--- src/rtl/align_out_buffer_pkg.sv ---
// Shared alphabet, symbol encodings and FSM state type for the alignment output path.
// Letters occupy codes 0..2**LETTER_WIDTH-1; LINE and START_END_SIGNAL sit above them.
package design_variables;

  localparam int SEQ_LENGTH   = 8;
  localparam int LETTER_WIDTH = 2;

  typedef logic [LETTER_WIDTH:0] sym_t;

  localparam sym_t LINE             = 3'b100;
  localparam sym_t START_END_SIGNAL = 3'b111;

  typedef enum logic [1:0] {
    IDLE,
    COLLECT,
    DRAIN
  } state_t;

endpackage

--- src/rtl/align_lifo.sv ---
// Column-pair stack: push/pop one pair per cycle; top is read combinationally, 0-cycle latency.
// No internal backpressure: the owner must not push when full or pop when empty.
module align_lifo
  import design_variables::*;
#(
  parameter int DEPTH = 2 * SEQ_LENGTH,
  parameter int CNT_W = $clog2(DEPTH + 1)
) (
  input  logic             clk,
  input  logic             rst_n,
  input  logic             clr,
  input  logic             push,
  input  logic             pop,
  input  sym_t             push_q,
  input  sym_t             push_d,
  output logic             full,
  output logic             empty,
  output sym_t             top_q,
  output sym_t             top_d,
  output logic [CNT_W-1:0] ptr
);

  localparam int IDX_W = (DEPTH > 1) ? $clog2(DEPTH) : 1;

  sym_t             mem_q [DEPTH];
  sym_t             mem_d [DEPTH];
  logic [CNT_W-1:0] ptr_m1;
  logic [IDX_W-1:0] wr_idx;
  logic [IDX_W-1:0] rd_idx;

  assign full   = (ptr == CNT_W'(DEPTH));
  assign empty  = (ptr == '0);
  assign ptr_m1 = ptr - CNT_W'(1);
  assign wr_idx = ptr[IDX_W-1:0];
  assign rd_idx = ptr_m1[IDX_W-1:0];
  assign top_q  = mem_q[rd_idx];
  assign top_d  = mem_d[rd_idx];

  // Storage deliberately has no reset; stale entries are never visible past ptr.
  always_ff @(posedge clk) begin
    if (push && !full) begin
      mem_q[wr_idx] <= push_q;
      mem_d[wr_idx] <= push_d;
    end
  end

  always_ff @(posedge clk or negedge rst_n) begin
    if (!rst_n) begin
      ptr <= '0;
    end else if (clr) begin
      ptr <= '0;
    end else if (push && !full) begin
      ptr <= ptr + CNT_W'(1);
    end else if (pop && !empty) begin
      ptr <= ptr_m1;
    end
  end

endmodule

--- src/rtl/align_out_buffer.sv ---
// Reverses traceback column pairs into forward order; first out_valid one cycle after closing marker.
// Input stalls (in_ready=0) for the whole drain; output holds data while out_ready is low. Option: ALIGN_OUT_GAP_COUNT_EN.
module align_out_buffer
  import design_variables::*;
#(
  parameter int DEPTH = 2 * SEQ_LENGTH,
  parameter int CNT_W = $clog2(DEPTH + 1)
) (
  input  logic                    clk,
  input  logic                    rst_n,
  input  logic                    in_valid,
  input  logic [LETTER_WIDTH:0]   query_in,
  input  logic [LETTER_WIDTH:0]   database_in,
  output logic                    in_ready,
  output logic                    out_valid,
  input  logic                    out_ready,
  output logic [LETTER_WIDTH:0]   query_out,
  output logic [LETTER_WIDTH:0]   database_out,
  output logic                    out_last,
`ifdef ALIGN_OUT_GAP_COUNT_EN
  output logic [CNT_W-1:0]        query_gaps,
  output logic [CNT_W-1:0]        database_gaps,
`endif
  output logic [CNT_W-1:0]        length,
  output logic                    overflow
);

  state_t           state;
  state_t           state_nxt;
  logic             marker;
  logic             lifo_clr;
  logic             lifo_push;
  logic             lifo_pop;
  logic             set_ovf;
  logic             lifo_full;
  logic             lifo_empty;
  sym_t             top_q;
  sym_t             top_d;
  logic [CNT_W-1:0] ptr;

  assign marker = in_valid && (query_in == START_END_SIGNAL) && (database_in == START_END_SIGNAL);

  align_lifo #(
    .DEPTH (DEPTH),
    .CNT_W (CNT_W)
  ) u_lifo (
    .clk    (clk),
    .rst_n  (rst_n),
    .clr    (lifo_clr),
    .push   (lifo_push),
    .pop    (lifo_pop),
    .push_q (query_in),
    .push_d (database_in),
    .full   (lifo_full),
    .empty  (lifo_empty),
    .top_q  (top_q),
    .top_d  (top_d),
    .ptr    (ptr)
  );

  always_ff @(posedge clk or negedge rst_n) begin
    if (!rst_n) begin
      state <= IDLE;
    end else begin
      state <= state_nxt;
    end
  end

  always_comb begin
    state_nxt = state;
    lifo_clr  = 1'b0;
    lifo_push = 1'b0;
    lifo_pop  = 1'b0;
    set_ovf   = 1'b0;
    unique case (state)
      IDLE: begin
        if (marker) begin
          lifo_clr  = 1'b1;
          state_nxt = COLLECT;
        end
      end
      COLLECT: begin
        if (marker) begin
          state_nxt = lifo_empty ? IDLE : DRAIN;
        end else if (in_valid) begin
          lifo_push = !lifo_full;
          set_ovf   = lifo_full;
        end
      end
      DRAIN: begin
        if (out_ready) begin
          lifo_pop = 1'b1;
          if (ptr == CNT_W'(1)) state_nxt = IDLE;
        end
      end
      default: state_nxt = IDLE;
    endcase
  end

  // Data is gated by out_valid so outputs read zero outside DRAIN, independent of storage.
  assign in_ready     = (state != DRAIN);
  assign out_valid    = (state == DRAIN);
  assign out_last     = out_valid && (ptr == CNT_W'(1));
  assign query_out    = out_valid ? top_q : '0;
  assign database_out = out_valid ? top_d : '0;

  always_ff @(posedge clk or negedge rst_n) begin
    if (!rst_n) begin
      length   <= '0;
      overflow <= 1'b0;
    end else if (lifo_clr) begin
      length   <= '0;
      overflow <= 1'b0;
    end else begin
      if (lifo_push) length <= ptr + CNT_W'(1);
      if (set_ovf) overflow <= 1'b1;
    end
  end

`ifdef ALIGN_OUT_GAP_COUNT_EN
  always_ff @(posedge clk or negedge rst_n) begin
    if (!rst_n) begin
      query_gaps    <= '0;
      database_gaps <= '0;
    end else if (lifo_clr) begin
      query_gaps    <= '0;
      database_gaps <= '0;
    end else if (lifo_push) begin
      if (query_in == LINE) query_gaps <= query_gaps + CNT_W'(1);
      if (database_in == LINE) database_gaps <= database_gaps + CNT_W'(1);
    end
  end
`endif

endmodule

--- config.mk ---
export PLATFORM = asap7
export DESIGN_NAME = align_out_buffer
export DESIGN_NICKNAME = d
export VERILOG_FILES = /design/src/rtl/align_out_buffer_pkg.sv /design/src/rtl/align_lifo.sv /design/src/rtl/align_out_buffer.sv
export SDC_FILE = /design/constraint.sdc
export NUM_CORES = 1
export LEC_CHECK = 0
export CORE_AREA = 1 1 13.6 11.3
export CORNER = BC
export CTS_BUF_LIST = BUFx8_ASAP7_75t_R
export CTS_CLUSTER_DIAMETER = 10
export CTS_CLUSTER_SIZE = 30
export DETAILED_ROUTE_END_ITERATION = 16
export DIE_AREA = 0 0 14.6 12.3
export DONT_BUFFER_PORTS = 1
export GPL_TIMING_DRIVEN = 1
export PLACE_DENSITY = 0.83
export SETUP_SLACK_MARGIN = 50.0
export SKIP_LAST_GASP = 1
export SYNTH_ARGS = -nofsm -noshare
export SYNTH_HDL_FRONTEND = slang
export SYNTH_SLANG_ARGS = --single-unit
--- constraint.sdc ---
# times in ps, capacitances in fF
create_clock -name clk -period 270 [get_ports clk]
set_input_delay 54 -clock clk [delete_from_list [all_inputs] [get_ports clk]]
set_output_delay 54 -clock clk [all_outputs]
set_load 1 [all_outputs]
# Word-level counts from Yosys, hierarchy flattened
# Memories as Yosys holds them, arrays and structs flattened.
# Index checks and enable logic that the tools add are counted.
# totals
n_memories,2
elab_cells,59
ramBits,96
in_bits,10
ff_bits,13
# memory_table
memory,words,width,rd,rd_clocked_by_memory_dff,wr,line_no,rtl
u_lifo.mem_d,16,3,1,0,1,align_lifo.sv:26,sym_t mem_d [DEPTH];
u_lifo.mem_q,16,3,1,0,1,align_lifo.sv:25,sym_t mem_q [DEPTH];
# op_classes
n_mux,27
n_eq_ne,11
n_addsub,2
reduce_logical,13
# ops
cell,n
2-to-1 mux 5 bit,5
2-to-1 mux 1 bit,14
2-to-1 mux 2 bit,5
"== test 3 bit, second input constant",2
2-to-1 mux 3 bit,2
"inequality test 2 bit, second input constant",3
one-hot mux 2 bit (3 select lines),1
"adder 5 x 1 -> 5 bit, second input constant",1
"== test 5 x 1 -> 1 bit, second input constant",1
"== test 5 bit, second input constant",1
logical AND 1 bit,5
logical NOT 5 bit,1
"subtractor 5 x 1 -> 5 bit, second input constant",1
"inequality test 2 x 1 -> 1 bit, second input constant",2
AND reduction 4 bit,1
nonzero test 2 bit,2
nonzero test 3 bit,1
"== test 2 x 1 -> 1 bit, second input constant",1
"== test 2 bit, second input constant",1
logical NOT 1 bit,2
logical NOT 2 bit,1

# Longest topological paths before layout
# Gate-level depths: netlist (run 1).
# depth
ltp_word,8
mapped_depth,8

# By module
# Synthesis (run 1) repeated with hierarchy kept, for this count alone.
# hier_totals
hier_cells,625
hier_area_um2,81.677
# by_module_without_submodules
module,area_per_inst_um2,n_inst,seq_area_each_um2,cells_each
align_lifo,73.323,1,29.889,561
align_out_buffer,8.354,1,3.033,64

# Worst setup path after synthesis (run 1)
# No wires, ideal clock.
# synth_timing
path_kind,register -> output
from,register u_lifo.ptr[1]
to,output database_out[2]
setup_slack_ps,24.4
path_buffers,2
t_arrival_ps,191.6
path_stages_with_launch,7
path_cell_list,DFFASRHQNx1 -> BUFx3 -> BUFx2 -> AND3x1 -> XNOR2x2 -> AO221x1 -> OA211x2
# synth_between
elab_chain_cells,3
# synth_rtl
item,line_no,rtl
"start, declared",align_lifo.sv:20,output logic [CNT_W-1:0] ptr
"start signal, assigned",align_lifo.sv:53,ptr <= ptr + CNT_W'(1);
"start signal, assigned",align_lifo.sv:55,ptr <= ptr_m1;
subtractor 5 x 1 -> 5 bit,align_lifo.sv:33,assign ptr_m1 = ptr - CNT_W'(1);
memory read (16 x 3 bit),n/a,
2-to-1 mux 3 bit,align_out_buffer.sv:105,assign database_out = out_valid ? top_d : '0;
"end, declared",align_out_buffer.sv:18,"output logic [LETTER_WIDTH:0] database_out,"
# No other way between the ends.

# Final worst setup path (run 1)
# layout_timing
from,register u_lifo.ptr[1]
to,output query_out[1]
# layout_between
elab_chain_cells,3
# layout_rtl
item,line_no,rtl
subtractor 5 x 1 -> 5 bit,align_lifo.sv:33,
memory read (16 x 3 bit),n/a,
2-to-1 mux 3 bit,align_out_buffer.sv:104,assign query_out = out_valid ? top_q : '0;
"end, declared",align_out_buffer.sv:17,"output logic [LETTER_WIDTH:0] query_out,"
# No other way between the ends.

==> out/qor.yml, run 1 <==
num_cts_buffers: 9
final_weighted_congestion_in_routability_driven_placement: 0.598
category_of_the_worst_setup_path_launch_point: "register"
fp.dieH_um: 12.3
timing.critical_path.cells: "BUFx6f > AND2x4 > XNOR2x2 > OR3x1 > AO21x1 > OA211x2"
final.setup_skew_ps: 3.68
cp.required_ps: 216
drt_first_iter_violations: 133
grt.overflow.total: 0
pin_count: 25
layout-drive-gt1-share: 0.371
sw_share: 0.360
critPathKind: "register to primary output"
p_int_w: 0.00162
dp_worst_setup_slack_ps: 24.7
ys_warn_count: 1
violations: "negative setup slack"
antenna_left: 0
wirelength_per_cell_um: 2.53
number_of_nets_at_the_end_of_the_flow: 644
regToRegSetupSlack_ps: 31
dr.pass1.iters: 4
htreeDepth: 3
ys_seq_elements: 109
clkSlewWorstSetupHoldPaths_ps: 17
setup.worst_path.end_class: "primary output"
fin_area_um2: 87.7
drc_errors: 0
sequential_power_share: 0.348
setup_viol: 6
holdCritPathClass: "input port to async pin"
post-dp-hpwl_mm: 1.07
setup_repair_after_global_routing_missed_its_margin: "true"
finalNonFillerCells: 713
place.detailed.instances: 662
post_synthesis_cell_area_um2: 80.2
tritoncts: "built"
synthDistinctLibCells: 42
detailed_route_via_count: 5975
avgSynthCellArea_um2: 0.133
initial_utilization: 0.641
setup_tns_ps: -81.2
cts.sinks: 109
switch_pwr_w: 0.000913
port_buffers: 0
area_growth_pct: 9.31
longest_clk_path_bufs: 2
fmaxAchievable_ghz: 3.50
worst_skew_pair.late_latency_ps: 44
cp_num_buf_inv: 1
period_share: 1.06
run_status: "finished, violations left"
placement_rows: 37
ys_async_sr_fraction: 0.119
die_w_um: 14.6
worst-r2r-cell-count: 9
finalMaxSlewViolations: 0
drt-total-wl_mm: 1.81
core_um2: 125
power.clock.fraction: 0.163
detailed_place.area_um2: 80.6
ir_worst_vdd_uv: 7980
antenna-diode-count: 0
finalWorstPathRequiredPeriod_ps: 286
regToRegStartpoint: "u_lifo.ptr[1]$_DFFE_PN0P_"
pwr-share-comb: 0.488
setup_slack_ps: -15.9
netlist_instances: 605
synth-seq-area-share: 0.411
critPathSlowestCell: "DFFASRHQNx1_ASAP7_75t_R"
critical_path.max_fanout: 8
critical_path.max_stage_delay_ps: 46
ys.flop_type: "DFFHQNx1_ASAP7_75t_R"
hold_viol_final: 0
fin_hold_ws_ps: 11.9
via_count_of_the_first_global_routing_pass: 5123
overall_routing_resource_usage: 0.120
cap_violations: 0
grt_first_pass_wirelength_mm: 2.70
clockRootBuffer: "BUFx8_ASAP7_75t_R"
leakagePower_nw: 58.2
detail_route.vias_per_cell: 8.38
overall_die_area_um2: 180
arrival_ps: 232
maxSlewHeadroom: 0.619
timing.critical_path.max_delay_family: "flip-flops"
power.density_cell_area_mw_per_mm2: 28900
worst_pin_slew_ps: 122
r2r_end: "u_lifo.ptr[0]$_DFFE_PN0P_"
grt_start_max_net_pins: 31
## how the worst max path moves through the flow
| stage | end | depth (start not counted) | slack (ps) | from |
|---|---|---|---|---|
| 4_1_cts | query_out[1] | 7 | -13 | u_lifo.ptr[1]$_DFFE_PN0P_ |
| 2_1_floorplan | database_out[2] | 6 | 36 | u_lifo.ptr[1]$_DFFE_PN0P_ |
| 3_3_place_gp | u_lifo.mem_d[12][0]$_DFFE_PP_ | 6 | 27 | u_lifo.ptr[0]$_DFFE_PN0P_ |
| 3_5_place_dp | u_lifo.mem_d[12][1]$_DFFE_PP_ | 6 | 25 | u_lifo.ptr[2]$_DFFE_PN0P_ |
| 5_1_grt | query_out[1] | 6 | -19 | u_lifo.ptr[1]$_DFFE_PN0P_ |
| 6_report | query_out[1] | 6 | -16 | u_lifo.ptr[1]$_DFFE_PN0P_ |
## layout make-up
| cell class | instances | area [um2] |
|---|---|---|
| Clock buffer | 11 | 1.92 |
| Clock inverter | 5 | 0.612 |
| Fill cell | 595 | 37.5 |
| Inverter | 49 | 2.20 |
| Multi-Input combinational cell | 420 | 43.8 |
| Sequential cell | 109 | 32.9 |
| Tap cell | 74 | 2.16 |
| Tie cell | 13 | 0.569 |
| Timing Repair Buffer | 32 | 3.48 |
## layer usage
metal  vias to the layer above  routed length [um]  part of all wire  global-route usage
M1                        2157                   -                 -                   -
M2                        3202                 610              0.34               0.277
M3                         543                 875              0.48               0.241
M4                          69                 262              0.14              0.0382
M5                           4                  54             0.030              0.0292
M6                           0                   3            0.0017                   0
M7                           -                   0                 0                   0
## power by group through the flow
stage	Clock [W]	Sequential (W)	Combinational, W
2_1_floorplan	0	0.000895	0.000970
3_3_place_gp	0	0.000905	0.00104
3_5_place_dp	0	0.000906	0.00105
4_1_cts	0.000412	0.000881	0.00117
5_1_grt	0.000430	0.000887	0.00127
6_report	0.000414	0.000882	0.00124
## cell usage after synthesis, types with 2 or more instances
cell type / number / share of area
BUFx3_ASAP7_75t_R: 7 / 0.0076
DFFHQNx1_ASAP7_75t_R: 96 / 0.35
AND2x4_ASAP7_75t_R: 2 / 0.0036
AND2x2_ASAP7_75t_R: 18 / 0.020
DFFASRHQNx1_ASAP7_75t_R: 13 / 0.061
OR4x2_ASAP7_75t_R: 3 / 0.0044
OA211x2_ASAP7_75t_R: 37 / 0.054
NAND2x1_ASAP7_75t_R: 103 / 0.11
OR3x1_ASAP7_75t_R: 19 / 0.021
AND3x1_ASAP7_75t_R: 5 / 0.0055
OA21x2_ASAP7_75t_R: 72 / 0.092
OAI22x1_ASAP7_75t_R: 9 / 0.016
OR2x2_ASAP7_75t_R: 2 / 0.0022
OA31x2_ASAP7_75t_R: 4 / 0.011
AO21x1_ASAP7_75t_R: 27 / 0.029
AO221x1_ASAP7_75t_R: 5 / 0.0091
BUFx2_ASAP7_75t_R: 26 / 0.024
INVx1_ASAP7_75t_R: 48 / 0.026
OR4x1_ASAP7_75t_R: 7 / 0.0089
AO21x2_ASAP7_75t_R: 16 / 0.020
OAI21x1_ASAP7_75t_R: 5 / 0.0073
OR5x1_ASAP7_75t_R: 3 / 0.0044
XNOR2x2_ASAP7_75t_R: 7 / 0.014
AOI21x1_ASAP7_75t_R: 3 / 0.0044
AO211x2_ASAP7_75t_R: 2 / 0.0058
NOR2x1_ASAP7_75t_R: 33 / 0.036
BUFx6f_ASAP7_75t_R: 4 / 0.0073
AND4x1_ASAP7_75t_R: 4 / 0.0051
AND4x2_ASAP7_75t_R: 5 / 0.0073
AO32x1_ASAP7_75t_R: 3 / 0.0044
BUFx4f_ASAP7_75t_R: 5 / 0.0073
OA22x2_ASAP7_75t_R: 2 / 0.0036
## cells in the final DEF, fill, tap and decap left out, drive strengths merged, types with 8 or more instances in the layout
cell type	Yosys	routed
NAND2	104	105
DFFHQN	96	96
OA21	72	72
INV	49	53
AO21	43	43
BUF	42	43
OA211	37	37
NOR2	33	33
AND2	20	20
OR3	19	19
OR4	10	18
DFFASRHQN	13	13
TIEHI	1	13
AND4	9	12
OAI22	9	9
XNOR2	7	8
## timing repair
action | CTS | global route
pin swaps | 18 | 15
hold buffers | 1 | 0
gates cloned | 13 | 6
setup endpoints to repair | 74 | 107
setup buffers | 11 | 4
gates resized for setup | 22 | 13
hold endpoints to repair | 13 | 0
## cell families after synthesis
family | Yosys count | synth area share
flops | 109 | 0.411
other cells | 1 | 0.000545
simple gates | 209 | 0.239
xor+xnor | 7 | 0.0140
compound gates | 188 | 0.264
buf+inv | 91 | 0.0727
## flip-flops by register name, summed over array words and instances (netlist names)
register	cells
overflow	1
u_lifo.ptr	5
length	5
state	2
u_lifo.mem_q	48
u_lifo.mem_d	48
## metrics by stage
step                total power, W  utilization
floorplan                  0.00186            -
global placement           0.00195        0.644
detailed placement         0.00196        0.644
CTS                        0.00247        0.690
global route               0.00259        0.700
finish                     0.00253        0.700
(Power assumes the default switching activity.)
==> run 2, diff against run 1 <==
ABC_AREA = 1   (was unset)
CORE_AREA = 1 1 14.4 12   (was 1 1 13.6 11.3)
DIE_AREA = 0 0 15.4 13   (was 0 0 14.6 12.3)
PLACE_DENSITY = 0.84   (was 0.83)
==> out/qor.yml, run 2 <==
num_cts_buffers: 9
final.setup_skew_ps: 4.89
ir_worst_vdd_uv: 12900
antenna_left: 0
leakagePower_nw: 62.9
layout_commonest_cell: "NOR2x1_ASAP7_75t_R"
maxSlewHeadroom: 0.667
drc_errors: 0
power.density_cell_area_mw_per_mm2: 39600
drt_first_iter_violations: 98
report.power.total_w: 0.00418
htreeDepth: 3
run_status: "finished, violations left"
via_count_of_the_first_global_routing_pass: 5715
post_synthesis_cell_area_um2: 91.8
yosysTopAreaCellShare: 0.305
worst_pin_slew_ps: 107
setup.worst_path.end_class: "primary output"
ys_seq_elements: 109
fmaxAchievable_ghz: 3.55
wirelength_per_cell_um: 2.43
area_growth_pct: 15.0
mostFrequentLayoutCells: "NOR2x1_ASAP7_75t_R (180), INVx1_ASAP7_75t_R (121), DFFHQNx1_ASAP7_75t_R (96)"
drt-total-wl_mm: 2.17
clkSlewWorstSetupHoldPaths_ps: 19
hold_viol_final: 0
longest_clk_path_bufs: 2
setup_viol: 6
clockRootBuffer: "BUFx8_ASAP7_75t_R"
cp.required_ps: 216
final_weighted_congestion_in_routability_driven_placement: 0.561
cap_violations: 0
critical_path.max_fanout: 12
avgSynthCellArea_um2: 0.123
detailed_route_via_count: 6712
tritoncts: "built"
grt_first_pass_wirelength_mm: 2.94
core_um2: 144
post-dp-hpwl_mm: 1.22
synthDistinctLibCells: 25
finalMaxSlewViolations: 0
period_share: 1.04
grt_start_max_net_pins: 28
category_of_the_worst_setup_path_launch_point: "register"
largest_registers: "u_lifo.mem_d x48, u_lifo.mem_q x48"
port_buffers: 0
critPathKind: "register to primary output"
die_w_um: 15.4
detail_route.vias_per_cell: 7.52
final.fill_count: 607
number_of_nets_at_the_end_of_the_flow: 819
violations: "negative setup slack"
layout.core_utilization: 0.733
setup_slack_ps: -11.3
arrival_ps: 227
grt.overflow.total: 0
antenna-diode-count: 0
cts.sinks: 109
ys_top_cells_by_area: "DFFHQNx1_ASAP7_75t_R (30%), NOR2x1_ASAP7_75t_R (18%), AOI22x1_ASAP7_75t_R (7.6%)"
overall_routing_resource_usage: 0.117
initial_utilization: 0.637
synth.most_common_cell: "NOR2x1_ASAP7_75t_R"
ys.flop_type: "DFFHQNx1_ASAP7_75t_R"
placement_rows: 40
synthTopCellsByCount: "NOR2x1_ASAP7_75t_R (189), INVx1_ASAP7_75t_R (127), DFFHQNx1_ASAP7_75t_R (96)"
setup_repair_after_global_routing_missed_its_margin: "true"
fp.dieH_um: 13
synth-seq-area-share: 0.359
holdCritPathClass: "input port to register"
layout-drive-gt1-share: 0.279
regToRegSetupSlack_ps: 17
ys_async_sr_fraction: 0.119
netlist.top_cell.by_area: "DFFHQNx1_ASAP7_75t_R"
dp_worst_setup_slack_ps: 8.08
ys_warn_count: 1
worst_skew_pair.late_latency_ps: 44
dr.pass1.iters: 4
netlist_instances: 747
overall_die_area_um2: 200
finalWorstPathRequiredPeriod_ps: 281
pin_count: 25
run 2: area by class of cell:
type                            count  area (um2)  area share
Multi-Input combinational cell    477        53.6       0.507
Sequential cell                   109        32.9       0.312
Timing Repair Buffer               70        8.06      0.0764
Inverter                          129        6.04      0.0572
Tap cell                           80        2.33      0.0221
Clock buffer                       10        1.75      0.0166
Tie cell                           13       0.569     0.00539
Clock inverter                      5       0.365     0.00345
run 2: timing repair:
action / 4_1_cts / 5_1_grt
hold buffers: 1 / 0
pin swaps: 16 / 32
setup buffers: 25 / 27
gates resized for setup: 44 / 36
cloned: 5 / 10
endpoints found under the setup margin: 103 / 107
hold endpoints to repair: 13 / 0
run 2: metal layers:
metal / GRT usage / wire length, um / vias up
M1: - / - / 2461
M3: 0.239 / 1090 / 536
M6: 0 / 0 / 0
M4: 0.0269 / 292 / 55
M7: 0 / 0 / -
M2: 0.282 / 738 / 3660
M5: 0.0183 / 45 / 0
run 2: critical path, stage by stage (launching register included):
cell                     delay (ps)
DFFASRHQNx1_ASAP7_75t_R          46
BUFx3_ASAP7_75t_R                19
NAND2x2_ASAP7_75t_R              16
XOR2x2_ASAP7_75t_R               39
INVx5_ASAP7_75t_R                17
AOI21x1_ASAP7_75t_R              17
OAI21x1_ASAP7_75t_R              10
AOI21x1_ASAP7_75t_R              12
run 2: metrics by stage:
step                      hold WS (ps)  TNS (ps)  cells  cell area, um2
after floorplan                   35.2         0    759            93.8
after global placement            36.1         0    810            92.4
after detailed placement          36.4         0    810            92.4
after CTS                         11.6     -4.58    856            99.6
after global routing              8.52     -99.1    893             106
final                             9.41     -64.3    893             106
run 2: worst paths after layout:
kind                                              start                            end  cells past startpoint
max in group asynchronous                         rst_n           state[0]$_DFFE_PN0P_                      1
max reg2reg                   u_lifo.ptr[0]$_DFFE_PN0P_   u_lifo.mem_d[4][2]$_DFFE_PP_                     12
max                           u_lifo.ptr[0]$_DFFE_PN0P_                database_out[2]                      7
min                                         query_in[2]  u_lifo.mem_q[12][2]$_DFFE_PP_                      2
min in group asynchronous                         rst_n          length[4]$_DFFE_PN0P_                      1
min reg2reg                u_lifo.mem_q[1][0]$_DFFE_PP_   u_lifo.mem_q[1][0]$_DFFE_PP_                      1
run 2: cells by family after synthesis:
family                    count (synthesis)  share of synthesized area
AOI/OAI and AO/OA                       211                      0.271
xor gates and xnor gates                  4                    0.00699
buffers and inverters                   171                      0.106
DFF                                     109                      0.359
other                                     1                   0.000476
and+or+nand+nor                         251                      0.258
run 2: report_power, final:
part | internal (W) | leakage [nW] | switching (W)
registers | 0.00111 | 15.0 | 0.000171
logic | 0.00103 | 46.1 | 0.00148
clock network | 0.000178 | 1.77 | 0.000215
total | 0.00231 | 62.9 | 0.00187
==> run 3, diff against run 2 <==
--- a/config.mk
+++ b/config.mk
@@ -7,5 +7,7 @@
 export LEC_CHECK = 0
 export ABC_AREA = 1
-export CORE_AREA = 1 1 14.4 12
+export CELL_PAD_IN_SITES_DETAIL_PLACEMENT = 0
+export CELL_PAD_IN_SITES_GLOBAL_PLACEMENT = 1
+export CORE_AREA = 1 1 16 13.2
 export CORNER = BC
 export CTS_BUF_LIST = BUFx8_ASAP7_75t_R
@@ -13,5 +15,5 @@
 export CTS_CLUSTER_SIZE = 30
 export DETAILED_ROUTE_END_ITERATION = 16
-export DIE_AREA = 0 0 15.4 13
+export DIE_AREA = 0 0 17 14.2
 export DONT_BUFFER_PORTS = 1
 export GPL_TIMING_DRIVEN = 1
==> constraint.sdc (replaced) <==
# times in ps, capacitances in fF
create_clock -name clk -period 270 [get_ports clk]
set_input_delay 13.5 -clock clk [delete_from_list [all_inputs] [get_ports clk]]
set_output_delay 13.5 -clock clk [all_outputs]
set_load 1 [all_outputs]
==> out/qor.yml, run 3 (synthesis gave the netlist of run 2 again) <==
run_status: "completed"
die_w_um: 17
grt_first_pass_wirelength_mm: 3.17
grt_start_max_net_pins: 25
arrival_ps: 233
core_um2: 178
fp.dieH_um: 14.2
setup_viol: 0
dr.pass1.iters: 4
overall_routing_resource_usage: 0.107
category_of_the_worst_setup_path_launch_point: "register"
critPathKind: "register to primary output"
cp.required_ps: 257
port_buffers: 0
power.density_cell_area_mw_per_mm2: 38900
clkSlewWorstSetupHoldPaths_ps: 20
drt_first_iter_violations: 59
maxSlewHeadroom: 0.703
antenna-diode-count: 0
layout-drive-gt1-share: 0.272
initial_utilization: 0.517
holdCritPathClass: "input port to register"
htreeDepth: 3
largest_registers: "u_lifo.mem_d x48, u_lifo.mem_q x48"
ir_worst_vdd_uv: 11400
grt.overflow.total: 0
critical_path.max_fanout: 11
clockRootBuffer: "BUFx8_ASAP7_75t_R"
worst_pin_slew_ps: 95.1
finalNonFillerCells: 898
number_of_nets_at_the_end_of_the_flow: 815
post-dp-hpwl_mm: 1.29
final.fill_count: 872
finalMaxSlewViolations: 0
worst_skew_pair.late_latency_ps: 44
hold_viol_final: 0
antenna_left: 0
fmaxAchievable_ghz: 4.05
mostFrequentLayoutCells: "NOR2x1_ASAP7_75t_R (182), INVx1_ASAP7_75t_R (120), DFFHQNx1_ASAP7_75t_R (96)"
cts.sinks: 109
cap_violations: 0
timing.critical_path.from: "u_lifo.ptr[0]$_DFFE_PN0P_"
finalWorstPathRequiredPeriod_ps: 247
dp_worst_setup_slack_ps: 13.4
num_cts_buffers: 9
placement_rows: 44
pin_count: 25
leakagePower_nw: 60.4
regToRegStartpoint: "u_lifo.ptr[0]$_DFFE_PN0P_"
overall_die_area_um2: 241
setup.worst_path.end_class: "primary output"
setup_slack_ps: 23.2
longest_clk_path_bufs: 2
wirelength_per_cell_um: 2.29
via_count_of_the_first_global_routing_pass: 5830
area_growth_pct: 13.2
setup_tns_ps: 0
setup_repair_after_global_routing_missed_its_margin: "true"
final.setup_skew_ps: 3.85
detailed_route_via_count: 6380
drt-total-wl_mm: 2.06
place.detailed.instances: 820
detail_route.vias_per_cell: 7.10
final_weighted_congestion_in_routability_driven_placement: 0.566
layout_commonest_cell: "NOR2x1_ASAP7_75t_R"
period_share: 0.914
hold_start: "database_in[1]"
tritoncts: "built"
drc_errors: 0
## run 3: final timing paths
kind | end | slack (ps) | cells past startpoint
min reg2reg | u_lifo.mem_q[1][2]$_DFFE_PP_ | 36 | 1
max reg2reg | u_lifo.mem_q[9][0]$_DFFE_PP_ | 28 | 12
max | database_out[0] | 23 | 8
max in group asynchronous | state[0]$_DFFE_PN0P_ | 249 | 4
min in group asynchronous | u_lifo.ptr[2]$_DFFE_PN0P_ | 9 | 4
min | u_lifo.mem_d[15][1]$_DFFE_PP_ | 6 | 3
## run 3: final cells by class
class	count	area, um2	area share
tap	88	2.57	0.0247
timing repair buffer	71	7.79	0.0749
clock inverter	7	0.525	0.00505
inverter	129	6.18	0.0595
multi-input combinational	471	51.7	0.498
clock buffer	9	1.57	0.0152
timing repair inverter	1	0.0729	0.000702
tie	13	0.569	0.00547
sequential	109	32.9	0.317
## run 3: repair_timing
item,4_1_cts,5_1_grt
setup buffers,33,8
hold buffers,13,0
setup endpoints to repair,100,113
hold endpoints to repair,112,0
gates cloned,8,0
gates resized for setup,60,16
pin swaps,23,78
## run 3: power by group
group / leakage, nW / total [W] / switching [W] / internal, W
Sequential: 15.0 / 0.00128 / 0.000168 / 0.00111
Clock: 1.73 / 0.000385 / 0.000221 / 0.000164
Combinational: 43.7 / 0.00239 / 0.00143 / 0.000955
## run 3: metal layers
layer  wire length [um]  track usage  up-vias
M7                    0            0        -
M6                    0            0        0
M5                   36       0.0161        0
M4                  196       0.0213       45
M3                 1010        0.218      367
M2                  816        0.261     3523
M1                    -            -     2445
## run 3: stage by stage
| stage | utilization | power, W | hold WS [ps] | cell area [um2] |
|---|---|---|---|---|
| after floorplan | - | 0.00310 | -3.40 | 92.5 |
| after global placement | 0.520 | 0.00327 | -3.13 | 92.5 |
| after detailed placement | 0.520 | 0.00329 | -3.15 | 92.5 |
| after CTS | 0.576 | 0.00400 | 4.54 | 102 |
| after global routing | 0.585 | 0.00417 | 4.27 | 104 |
| final | 0.585 | 0.00405 | 5.79 | 104 |
## run 3: worst max-delay path, cell delays in order (launching register included)
cell	delay, ps
DFFASRHQNx1_ASAP7_75t_R	44
BUFx6f_ASAP7_75t_R	17
INVx2_ASAP7_75t_R	12
NOR2x2_ASAP7_75t_R	20
BUFx3_ASAP7_75t_R	32
AOI22x1_ASAP7_75t_R	19
AOI21x1_ASAP7_75t_R	12
OAI21x1_ASAP7_75t_R	14
AOI21x1_ASAP7_75t_R	12
